[config.mk]
export PLATFORM = asap7
export DESIGN_NAME = ladybird_fetch
export DESIGN_NICKNAME = d
export VERILOG_FILES = /design/src/rtl/ladybird_fetch.sv
export SDC_FILE = /design/constraint.sdc
export NUM_CORES = 1
export LEC_CHECK = 0
export ABC_AREA = 1
export BUFFER_PORTS_ARGS = -buffer_cell BUFx2_ASAP7_75t_R
export CAP_MARGIN = 25
export CORE_ASPECT_RATIO = 2
export CORE_MARGIN = 1.5
export CORE_UTILIZATION = 56
export CORNER = TC
export CTS_BUF_LIST = BUFx2_ASAP7_75t_R BUFx4_ASAP7_75t_R BUFx8_ASAP7_75t_R
export CTS_CLUSTER_DIAMETER = 30
export DETAILED_ROUTE_END_ITERATION = 6
export HOLD_SLACK_MARGIN = 12.0
export PLACE_DENSITY = 0.81
export SYNTH_ARGS = -nofsm -noshare
export SYNTH_HDL_FRONTEND = slang
export SYNTH_SLANG_ARGS = --single-unit
[constraint.sdc]
# times in ps, capacitances in fF
create_clock -name clk -period 310 [get_ports clk]
set_clock_uncertainty 20 [all_clocks]
set_input_delay 31 -clock clk [delete_from_list [all_inputs] [get_ports clk]]
set_output_delay 31 -clock clk [all_outputs]
set_load 1 [all_outputs]
[src/rtl/ladybird_fetch.sv]
// Instruction fetch unit: issues sequential word reads and buffers the returned
// words in an in-order queue toward decode. Redirects flush and kill in-flight reads.
module ladybird_fetch #(
   parameter int              XLEN            = 32,
   parameter logic [XLEN-1:0] RESET_PC        = XLEN'(32'h0000_0000),
   parameter int              QUEUE_DEPTH     = 4,
   parameter int              MAX_OUTSTANDING = 2
) (
   input  logic            clk,
   input  logic            nrst,
   output logic            bus_req,
   input  logic            bus_gnt,
   output logic [XLEN-1:0] bus_addr,
   output logic [3:0]      bus_wstrb,
   input  logic [XLEN-1:0] bus_data,
   input  logic            bus_data_gnt,
   input  logic            redirect_valid,
   input  logic [XLEN-1:0] redirect_pc,
   output logic            inst_valid,
   input  logic            inst_ready,
   output logic [XLEN-1:0] inst,
   output logic [XLEN-1:0] inst_pc
);

   localparam int QW  = (QUEUE_DEPTH > 1) ? $clog2(QUEUE_DEPTH) : 1;
   localparam int QCW = QW + 1;
   localparam int OW  = (MAX_OUTSTANDING > 1) ? $clog2(MAX_OUTSTANDING) : 1;
   localparam int OCW = $clog2(MAX_OUTSTANDING + 1);

   logic [XLEN-1:0] pc_q, pc_d;

   logic [XLEN-1:0] q_inst_q [QUEUE_DEPTH];
   logic [XLEN-1:0] q_inst_d [QUEUE_DEPTH];
   logic [XLEN-1:0] q_pc_q   [QUEUE_DEPTH];
   logic [XLEN-1:0] q_pc_d   [QUEUE_DEPTH];
   logic [QW-1:0]   q_rd_q, q_rd_d, q_wr_q, q_wr_d;
   logic [QCW-1:0]  q_cnt_q, q_cnt_d;

   logic [XLEN-1:0]            o_pc_q [MAX_OUTSTANDING];
   logic [XLEN-1:0]            o_pc_d [MAX_OUTSTANDING];
   logic [MAX_OUTSTANDING-1:0] o_live_q, o_live_d;
   logic [OW-1:0]              o_rd_q, o_rd_d, o_wr_q, o_wr_d;
   logic [OCW-1:0]             o_cnt_q, o_cnt_d;
   logic [OCW-1:0]             live_cnt_q, live_cnt_d;

   logic issue, resp, resp_live, pop;
   logic [31:0] credit_used;
   logic unused_redirect_bits;

   assign unused_redirect_bits = ^redirect_pc[1:0];

   // Killed reads never land in the queue, so only live ones reserve a slot.
   assign credit_used = 32'(q_cnt_q) + 32'(live_cnt_q);
   assign bus_req     = nrst && !redirect_valid
                        && (o_cnt_q < OCW'(MAX_OUTSTANDING))
                        && (credit_used < 32'(QUEUE_DEPTH));
   assign bus_addr    = {pc_q[XLEN-1:2], 2'b00};
   assign bus_wstrb   = 4'b0000;

   assign inst_valid  = (q_cnt_q != '0);
   assign inst        = inst_valid ? q_inst_q[q_rd_q] : '0;
   assign inst_pc     = inst_valid ? q_pc_q[q_rd_q]   : '0;

   assign issue     = bus_req && bus_gnt;
   assign resp      = bus_data_gnt && (o_cnt_q != '0);
   assign resp_live = resp && o_live_q[o_rd_q] && !redirect_valid;
   assign pop       = inst_valid && inst_ready;

   always_comb begin
      pc_d       = pc_q;
      q_inst_d   = q_inst_q;
      q_pc_d     = q_pc_q;
      q_rd_d     = q_rd_q;
      q_wr_d     = q_wr_q;
      q_cnt_d    = q_cnt_q;
      o_pc_d     = o_pc_q;
      o_live_d   = o_live_q;
      o_rd_d     = o_rd_q;
      o_wr_d     = o_wr_q;
      o_cnt_d    = o_cnt_q;
      live_cnt_d = live_cnt_q;

      if (issue) begin
         pc_d             = pc_q + XLEN'(4);
         o_pc_d[o_wr_q]   = {pc_q[XLEN-1:2], 2'b00};
         o_live_d[o_wr_q] = 1'b1;
         o_wr_d           = (o_wr_q == OW'(MAX_OUTSTANDING - 1)) ? '0 : o_wr_q + OW'(1);
      end

      if (resp)
         o_rd_d = (o_rd_q == OW'(MAX_OUTSTANDING - 1)) ? '0 : o_rd_q + OW'(1);

      unique case ({issue, resp})
         2'b10:   o_cnt_d = o_cnt_q + OCW'(1);
         2'b01:   o_cnt_d = o_cnt_q - OCW'(1);
         default: o_cnt_d = o_cnt_q;
      endcase

      if (resp_live) begin
         q_inst_d[q_wr_q] = bus_data;
         q_pc_d[q_wr_q]   = o_pc_q[o_rd_q];
         q_wr_d           = q_wr_q + QW'(1);
      end
      if (pop)
         q_rd_d = q_rd_q + QW'(1);

      unique case ({resp_live, pop})
         2'b10:   q_cnt_d = q_cnt_q + QCW'(1);
         2'b01:   q_cnt_d = q_cnt_q - QCW'(1);
         default: q_cnt_d = q_cnt_q;
      endcase

      unique case ({issue, resp_live})
         2'b10:   live_cnt_d = live_cnt_q + OCW'(1);
         2'b01:   live_cnt_d = live_cnt_q - OCW'(1);
         default: live_cnt_d = live_cnt_q;
      endcase

      // Redirect overrides everything above: in-flight reads stay counted but are dead.
      if (redirect_valid) begin
         pc_d       = {redirect_pc[XLEN-1:2], 2'b00};
         o_live_d   = '0;
         live_cnt_d = '0;
         q_cnt_d    = '0;
         q_rd_d     = '0;
         q_wr_d     = '0;
      end
   end

   always_ff @(posedge clk) begin
      if (!nrst) begin
         pc_q       <= RESET_PC;
         q_rd_q     <= '0;
         q_wr_q     <= '0;
         q_cnt_q    <= '0;
         o_live_q   <= '0;
         o_rd_q     <= '0;
         o_wr_q     <= '0;
         o_cnt_q    <= '0;
         live_cnt_q <= '0;
         for (int i = 0; i < QUEUE_DEPTH; i++) begin
            q_inst_q[i] <= '0;
            q_pc_q[i]   <= '0;
         end
         for (int i = 0; i < MAX_OUTSTANDING; i++)
            o_pc_q[i] <= '0;
      end else begin
         pc_q       <= pc_d;
         q_inst_q   <= q_inst_d;
         q_pc_q     <= q_pc_d;
         q_rd_q     <= q_rd_d;
         q_wr_q     <= q_wr_d;
         q_cnt_q    <= q_cnt_d;
         o_pc_q     <= o_pc_d;
         o_live_q   <= o_live_d;
         o_rd_q     <= o_rd_d;
         o_wr_q     <= o_wr_d;
         o_cnt_q    <= o_cnt_d;
         live_cnt_q <= live_cnt_d;
      end
   end

endmodule
==> metrics.yaml, run 1 <==
synthDistinctLibCells: 29
synthesis.area_um2: 269
die_w_um: 18.5
numCtsBuffers: 39
yosysWarningCount: 1
ys_ff_latch: 353
required_ps: 259
gp_congestion: 0.551
start_util: 0.566
post-route-period-util: 1.17
n_antenna_cell: 0
finalSetupViolations: 114
syn_to_final_growth_pct: 19.7
min_period_ps: 362
finalWirelength_mm: 6.51
clock_path_buffers: 3
coreArea_um2: 475
critPathMaxFanout: 11
end_kind: "output pin"
nets: 2675
violations: "setup timing"
outcome: "finished, violations left"
cts_htree_levels: 2
worst_pin_slew_ps: 212
hold_class: "in2reg"
slew_headroom: 0.339
ir_drop_mv: 4.37
port_buffers: 161
clock_latency_ps: 84
globalRouteOverflowTotal: 0
clock-sinks: 353
crit_arrival_ps: 311
vias_per_cell: 7.28
drt_iter0_markers: 314
grt_pass1_vias: 19800
crit_type: "reg2out"
ys_seq_area_frac: 0.383
wl_m4_um: 648
place_area_um2: 285
fp-row-count: 114
drc: 0
cap_violations: 0
grtUsageTotal: 0.119
power_density_nw_per_um2: 8450
final_layout_size_suffix_gt1_frac: 0.377
dieHeight_um: 34.0
grt_start_max_net_pins: 92
finalHoldViolCount: 0
dieArea_um2: 629
tritoncts: "built"
root_buffer: "BUFx8"
io_pins: 172
grt_pass1_wl_mm: 9.92
num_vias: 20800
design_area_um2: 322
detail_route.wl_per_cell_um: 2.28
m2_length_mm: 2.04
cp-start-kind: "register"
netlist_instances: 2206
setup_tns_ps: -3986
fmax_mhz: 2760
ant_nets: 0
dr_wl_m3_mm: 3.64
total_power_mw: 2.72
final.setup.worst_slack_ps: -52.2
drt-pass1-iter-count: 4
dp_hpwl_mm: 3.95
avgSynthCellArea_um2: 0.122
cts.clk_slew.worst_paths_ps: 16
maxSlewViolCount: 0
rsz0062_at_grt: "true"
p_leak_nw: 331
==> cell families (layout without fill, tap and decap cells) <==
group,after synthesis,count (layout),synth area share
compound gates,1023,1023,0.395
xor+xnor,7,7,0.00417
buf+inv,496,910,0.104
flops,353,353,0.383
other cells,1,8,0.000163
simple gates,326,326,0.114
==> flip-flops by register name, indices dropped and copies added, names as in the netlist <==
| register | flops |
|---|---|
| q_inst_q | 128 |
| o_live_q | 2 |
| q_pc_q | 120 |
| live_cnt_q | 2 |
| pc_q | 30 |
| o_cnt_q | 2 |
| o_wr_q | 1 |
| q_wr_q | 2 |
| o_pc_q | 60 |
| q_cnt_q | 3 |
| q_rd_q | 2 |
| o_rd_q | 1 |
==> path summary, 6_finish.rpt <==
check,slack [ps],startpoint,cells past startpoint,to
worst min-delay path,15,bus_data[18],6,q_inst_q[114]
worst max-delay path,-52,q_rd_q[1],6,inst_pc[20]
worst max register to register,-38,o_cnt_q[1],6,q_pc_q[61]
worst min register to register,32,o_pc_q[62],1,o_pc_q[62]
==> power by group <==
part           internal (mW)  total, mW  switching [mW]
Clock                  0.543       1.01           0.464
Combinational          0.145      0.320           0.174
Sequential              1.37       1.39          0.0196
Total                   2.06       2.72           0.658
==> stage by stage <==
step	instances	hold slack, ps	utilization	setup WS, ps
floorplan	2213	18.1	-	0.245
global placement	2513	31.4	0.600	3.18
detailed placement	2513	31.8	0.600	-1.34
CTS	2832	12.0	0.667	-51.5
global route	2855	12.7	0.677	-61.8
finish	2855	15.0	0.677	-52.2
==> cell usage after synthesis <==
master	number	area (um2)
INVx2	1	0.0583
NAND2x1	107	9.36
BUFx6f	7	1.02
AND3x4	1	0.204
NAND2x2	4	0.583
DFFHQNx1	353	103
AOI22x1	4	0.583
NOR3x1	3	0.481
INVx1	308	13.5
BUFx4f	1	0.117
BUFx3	22	1.92
OR2x2	2	0.175
OA21x2	311	31.7
AO21x1	304	26.6
AND3x1	49	4.29
BUFx5	1	0.117
AOI211x1	2	0.350
NOR2x2	5	0.729
NAND3x2	1	0.292
OR3x1	5	0.437
OA211x2	1	0.117
AND2x2	37	3.24
TIELOx1	1	0.0437
OAI21x1	22	2.57
NOR2x1	98	8.57
AOI21x1	379	44.2
BUFx2	156	11.4
NAND3x1	14	2.25
XOR2x2	7	1.12
==> placed cells by master, fill, tap and decap left out, types with 14 or more instances in the layout <==
master    count
BUFx2       351
INVx1       303
BUFx12f      18
NAND2x1     104
OA21x2      311
BUFx8        48
DFFHQNx1    351
AO21x1      302
AOI21x1     379
NOR2x1       95
BUFx6f       33
NAND3x1      14
AND2x2       37
OAI21x1      22
BUFx3       123
AND3x1       45
==> repair_timing <==
item | CTS | global route
gates cloned | 15 | 8
gates resized for setup | 105 | 56
setup buffers | 7 | 18
pin swaps | 31 | 35
hold buffers | 234 | 0
endpoints found under the hold margin | 176 | 0
setup endpoints to repair | 64 | 285
==> routing by layer <==
metal,vias up,track usage,share of wire
M4,160,0.0257,0.099
M6,0,0,0
M5,0,0.0270,0.028
M2,11300,0.232,0.31
M3,1336,0.282,0.56
M1,8033,-,-
M7,-,0,0
==> critical path, cell delays in order, from the launching register on <==
cell      delay (ps)
DFFHQNx3          77
BUFx6f            32
BUFx10            30
AO21x1            24
AO21x1            25
AOI21x1           14
BUFx2             23
==> cell type report <==
cell class	count	area [um2]
clock buffers	58	8.92
clock inverters	5	0.306
fillers	2224	153
inverters	309	13.8
multi-input cells	1356	139
flip-flops and latches	353	103
well taps	228	6.65
tie cells	8	0.350
repair buffers	536	50.1
repair inverters	2	0.277
No activity file was read; power rests on OpenSTA's default activity.
==> run 2, diff against run 1 <==
- CORE_UTILIZATION: 56 -> 60
- PLACE_DENSITY: 0.81 -> 0.83
- clock period: 310 -> 434 ps (I/O delays scaled with it)
==> run 2 against run 1 <==
  * The run now ends clean
  * Setup slack improved by 68 ps
  * Power fell by 29%
  * Clock-buffer cell count rose by 4
  * Clock power fell by 27%
  * Sequential power fell by 28%
  * Critical path type unchanged
  * Critical endpoint is now inst_pc[18]
  * Largest cell class unchanged
==> metrics.yaml, run 2 (synthesis results as in run 1) <==
die_w_um: 18.0  # was 18.5 um
critPathMaxFanout: 126  # was 11
drt_iter0_markers: 309  # was 314
io_pins: 172  # unchanged
min_period_ps: 418
grt_pass1_vias: 18800  # was 19,800
end_kind: "output pin"  # unchanged
finalWirelength_mm: 5.78  # was 6.51 mm
p_leak_nw: 284  # was 331 nW
hold-path-endpoint: "q_rd_q[0]"  # was q_inst_q[114]
hold_start: "inst_ready"  # was bus_data[18]
dp_hpwl_mm: 3.74  # was 3.95 mm
dieHeight_um: 32.9  # was 34.0 um
layout_commonest_cell: "AOI21x1"  # unchanged
reg2reg_from: "o_rd_q"  # was o_cnt_q[1]
reg2reg_depth: 7  # was 6
fmax_mhz: 2390
dieArea_um2: 592  # was 629 um2
hold_class: "in2reg"  # unchanged
start_util: 0.605  # was 0.566
regMostFlops: "q_inst_q"  # unchanged
reg2reg_slack_ps: 61  # was -38 ps
crit_arrival_ps: 355  # was 311 ps
ir_drop_mv: 3.34  # was 4.37 mV
finalHoldViolCount: 0  # unchanged
drt-pass1-iter-count: 5  # was 4
cap_violations: 0  # unchanged
postCtsSetupRepairBufs: 0  # was 7
post-route-period-util: 0.964
fill_cells: 2165  # was 2,224
vias_per_cell: 7.20  # was 7.28
dp_cells: 2460  # was 2,513
cp_common_cell: "AO21x1"  # unchanged
grt_pass1_wl_mm: 9.24  # was 9.92 mm
ant_nets: 0  # unchanged
clock-sinks: 353  # unchanged
rsz0062_at_grt: "false"  # was true
layout_common_cells: "379 x AOI21x1, 351 x DFFHQNx1, 348 x BUFx2"  # was 379 x AOI21x1, 351 x BUFx2, 351 x DFFHQNx1
crit_type: "reg2out"  # unchanged
cp-start-kind: "register"  # unchanged
gp_congestion: 0.555  # was 0.551
outcome: "finished, final reports clean"  # was finished, violations left
port_buffers: 161  # unchanged
drc: 0  # unchanged
nets: 2523  # was 2,675
n_antenna_cell: 0  # unchanged
reg2reg_to: "q_inst_q[9]"  # was q_pc_q[61]
cts_htree_levels: 2  # unchanged
finalSetupViolations: 0  # was 114
path_cells: "BUFx10, AO21x1, AO21x1, AOI21x1, BUFx2"  # was BUFx6f, BUFx10, AO21x1, AO21x1, AOI21x1, BUFx2
hold_depth: 6  # unchanged
final_layout_size_suffix_gt1_frac: 0.335  # was 0.377
cpPeakStageDelay_ps: 75  # was 77 ps
grtUsageTotal: 0.117  # was 0.119
detail_route.wl_per_cell_um: 2.14  # was 2.28 um
clock_latency_ps: 84  # about the same
globalRouteOverflowTotal: 0  # unchanged
setup_tns_ps: 0  # was -3986 ps
root_buffer: "BUFx8"  # unchanged
power_density_nw_per_um2: 6440  # was 8450 nW/um2
clock_path_buffers: 3  # unchanged
num_vias: 19400  # was 20,800
required_ps: 371  # was 259 ps
cts.clk_slew.worst_paths_ps: 17  # was 16 ps
largest_reg_flops: 128  # unchanged
maxSlewViolCount: 0  # unchanged
coreArea_um2: 444  # was 475 um2
worst_pin_slew_ps: 167  # was 212 ps
slew_headroom: 0.478  # was 0.339
slowest_stage: "DFFHQNx3"  # unchanged
largest_registers: "q_inst_q x128, q_pc_q x120, o_pc_q x60"  # unchanged
numCtsBuffers: 39  # unchanged
fp-row-count: 110  # was 114
syn_to_final_growth_pct: 12.1  # was 19.7%
grt_start_max_net_pins: 127  # was 92
stdcell_count: 2699  # was 2,855
tritoncts: "built"  # unchanged
==> run 2: cell count changes in the layout (fill, tap and decap cells not counted), moves of 3 or more <==
cell / change
AND3x1: +4
BUFx12f: -18
BUFx16f: -4
BUFx2: -3
BUFx24: -4
BUFx3: -92
BUFx4f: -7
BUFx6f: -15
INVx2: -4
==> run 2: worst max path at each step <==
stage                     cells past startpoint  slack, ps          end      startpoint
final                                         5         16  inst_pc[18]       q_rd_q[1]
after global routing                          6          5      inst[3]       q_rd_q[1]
after CTS                                     5          3     inst[26]      q_cnt_q[0]
after detailed placement                      9         52     pc_q[10]  redirect_valid
after global placement                        9         54      pc_q[7]  redirect_valid
after floorplan                               7        124     pc_q[12]         pc_q[2]
==> run 2: repair_timing <==
action / in CTS / in global routing
endpoints found under the hold margin: 170 / 0
endpoints found under the setup margin: 0 / 35
hold buffers: 172 / 0
gates resized for setup: 0 / 4
==> run 2: per-layer routing <==
| layer | GRT usage | vias up | routed length [um] |
|---|---|---|---|
| M1 | - | 7733 | - |
| M2 | 0.235 | 10500 | 1900 |
| M3 | 0.271 | 1060 | 3150 |
| M4 | 0.0249 | 136 | 541 |
| M5 | 0.0286 | 0 | 190 |
| M6 | 0 | 0 | 0 |
| M7 | 0 | - | 0 |
==> run 2: critical path: cells and delay by family, from the launching register on <==
kind	cells	cell delay, ps
buf+inv	2	68
flops	1	75
compound gates	3	87
==> run 2: per-stage QoR <==
stage / worst slack (ps) / area, um2 / hold slack (ps) / power [mW] / utilization
final: 15.7 / 301 / 16.0 / 1.94 / 0.678
after CTS: 3.31 / 301 / 12.5 / 1.94 / 0.678
after detailed placement: 52.0 / 279 / 31.8 / 1.21 / 0.628
after floorplan: 124 / 269 / 30.1 / 1.17 / -
after global routing: 4.86 / 301 / 13.9 / 1.98 / 0.678
after global placement: 53.8 / 279 / 31.3 / 1.20 / 0.628
==> run 2: final cells by class <==
| class | count | area, um2 | area share |
|---|---|---|---|
| timing repair buffer | 386 | 30.3 | 0.101 |
| clock inverter | 5 | 0.365 | 0.00121 |
| tie | 8 | 0.350 | 0.00116 |
| sequential | 353 | 103 | 0.342 |
| clock buffer | 62 | 9.32 | 0.0309 |
| tap | 220 | 6.42 | 0.0213 |
| inverter | 309 | 13.6 | 0.0452 |
| multi-input combinational | 1356 | 138 | 0.458 |
==> run 2: power by group <==
group	internal, mW	total, mW	switching (mW)
logic	0.0882	0.205	0.117
registers	0.982	0.998	0.0160
clock network	0.403	0.738	0.334
==> run 3, diff against run 2 <==
- CORE_ASPECT_RATIO: 2 -> default
- CORE_MARGIN: 1.5 -> default
==> run 3 against run 2 <==
  * Routed wire length increased by 3.9%
  * Sequential power about the same
  * Critical path depth increased by 1
  * Clock-buffer cell count increased by 6
  * Maximum frequency decreased by 0.88%
  * Setup slack got worse by 3.7 ps
  * Sequential share of layout area decreased by 1.1 points
  * Final cell count increased by 3.3%
  * Global-route usage increased by 1.7 points
  * Power increased by 3.2%
==> metrics.yaml, run 3 (synthesis results as in run 1) <==
outcome: "finished, final reports clean"  # unchanged
n_antenna_cell: 0  # unchanged
root_buffer: "BUFx4"  # was BUFx8
regMostFlops: "q_inst_q"  # unchanged
clockPowerShare: 0.385  # was 0.380
num_vias: 20400  # was 19,400
port_buffers: 161  # unchanged
final_layout_size_suffix_gt1_frac: 0.373  # was 0.335
crit_arrival_ps: 359  # was 355 ps
clock_latency_ps: 107  # was 84 ps
nets: 2674  # was 2,523
drt_iter0_markers: 329  # was 309
p_leak_nw: 300  # was 284 nW
post-route-period-util: 0.972  # was 0.964
ant_nets: 0  # unchanged
cp-start-kind: "register"  # unchanged
hold_class: "in2reg"  # unchanged
detail_route.wl_per_cell_um: 2.16  # was 2.14 um
p_int_mw: 1.52  # was 1.47 mW
final_util: 0.701  # was 0.678
coreArea_um2: 445  # was 444 um2
worst_pin_slew_ps: 272  # was 167 ps
drc: 0  # unchanged
swShare: 0.243  # was 0.241
grtUsageTotal: 0.134  # was 0.117
maxSlewViolCount: 0  # unchanged
multi_input_area_um2: 138  # unchanged
dieHeight_um: 23.2  # was 32.9 um
vias_per_cell: 7.32  # was 7.20
place_area_um2: 276  # was 279 um2
gp_congestion: 0.555  # about the same
cts_htree_levels: 2  # unchanged
slew_headroom: 0.149  # was 0.478
drt-pass1-iter-count: 4  # was 5
critPathMaxFanout: 40  # was 126
numCtsBuffers: 43  # was 39
combPwrFrac: 0.117  # was 0.106
final.setup.worst_slack_ps: 12.0  # was 15.7 ps
dieArea_um2: 537  # was 592 um2
io_pins: 172  # unchanged
grt_pass1_vias: 19500  # was 18,800
fmax_mhz: 2370  # was 2390 MHz
p_seq_frac: 0.498  # was 0.514
grt_start_max_net_pins: 149  # was 127
setup_tns_ps: 0  # unchanged
end_kind: "output pin"  # unchanged
finalHoldViolCount: 0  # unchanged
regArea_um2: 103  # unchanged
start_util: 0.605  # about the same
dp_cells: 2385  # was 2,460
reg2reg_slack_ps: 20  # was 61 ps
clock_path_buffers: 3  # unchanged
largest_reg_flops: 128  # unchanged
syn_to_final_growth_pct: 16.0  # was 12.1%
layout_common_cells: "504 x BUFx2, 379 x AOI21x1, 351 x DFFHQNx1"  # was 379 x AOI21x1, 351 x DFFHQNx1, 348 x BUFx2
clock-sinks: 353  # unchanged
finalWirelength_mm: 6.01  # was 5.78 mm
stdcell_count: 2787  # was 2,699
finalSetupViolations: 0  # unchanged
dp_slack_ps: 62.5  # was 52.0 ps
design_area_um2: 312  # was 301 um2
power_density_nw_per_um2: 6420  # was 6440 nW/um2
largest_registers: "q_inst_q x128, q_pc_q x120, o_pc_q x60"  # unchanged
required_ps: 371  # about the same
tritoncts: "built"  # unchanged
switchingPower_mw: 0.486  # was 0.467 mW
crit_type: "reg2out"  # unchanged
layout_commonest_cell: "BUFx2"  # was AOI21x1
die_w_um: 23.2  # was 18.0 um
cap_violations: 0  # unchanged
globalRouteOverflowTotal: 0  # unchanged
min_period_ps: 422  # was 418 ps
cts.clk_slew.worst_paths_ps: 15  # was 17 ps
fill_cells: 2029  # was 2,165
ir_drop_mv: 2.86  # was 3.34 mV
dp_hpwl_mm: 3.51  # was 3.74 mm
grt_pass1_wl_mm: 9.53  # was 9.24 mm
fp-row-count: 78  # was 110
-- run 3: cell count changes in the layout (fill, tap and decap cells not counted), moves of 3 or more --
cell    previous run  this run
BUFx24             0         3
BUFx6f            18         9
INVx3              4         0
BUFx2            348       504
BUFx4              0         5
BUFx3             31        27
-- run 3: final cells by class --
type	instances	share of cell area
Sequential cell	353	0.330
Tie cell	8	0.00112
Clock buffer	68	0.0317
Tap cell	156	0.0146
Timing Repair Buffer	533	0.135
Inverter	309	0.0439
Multi-Input combinational cell	1356	0.442
Clock inverter	4	0.00122
-- run 3: metal layers --
layer / share of wire / track usage / routed length, um
M2: 0.34 / 0.288 / 2010
M3: 0.53 / 0.297 / 3170
M4: 0.11 / 0.0356 / 666
M5: 0.027 / 0.0256 / 160
M6: 0 / 0 / 0
M7: 0 / 0 / 0
-- run 3: final timing paths --
kind / cells past startpoint / startpoint / to
worst max-delay path: 6 / q_rd_q[1] / inst_pc[7]
worst min register to register: 1 / o_pc_q[42] / o_pc_q[42]
worst min-delay path: 7 / redirect_valid / q_wr_q[0]
worst max register to register: 8 / q_cnt_q[1] / pc_q[10]
-- run 3: timing repair --
item	4_1_cts	5_1_grt
endpoints found under the setup margin	55	40
setup buffers	0	1
cloned	0	1
endpoints found under the hold margin	185	11
pin swaps	0	2
hold buffers	321	6
resized for setup	4	11
-- run 3: through the flow --
step | hold WS, ps | total power, mW
after global placement | 31.3 | 1.20
after detailed placement | 31.9 | 1.21
final | 18.2 | 2.00
after floorplan | 30.1 | 1.17
after global routing | 13.5 | 2.05
after CTS | 12.1 | 2.00
-- run 3: critical path, cell delays in order (launching register included) --
cell	delay (ps)
DFFHQNx3	81
INVx8	24
BUFx12f	36
AO21x1	28
AO21x1	24
AOI21x1	16
BUFx2	24
-- run 3: power by group through the flow --
stage,Combinational (mW),Sequential (mW),Clock (mW)
global route,0.243,0.998,0.807
finish,0.234,0.999,0.771
floorplan,0.149,1.02,0
global placement,0.176,1.03,0
detailed placement,0.178,1.03,0
CTS,0.227,0.999,0.772
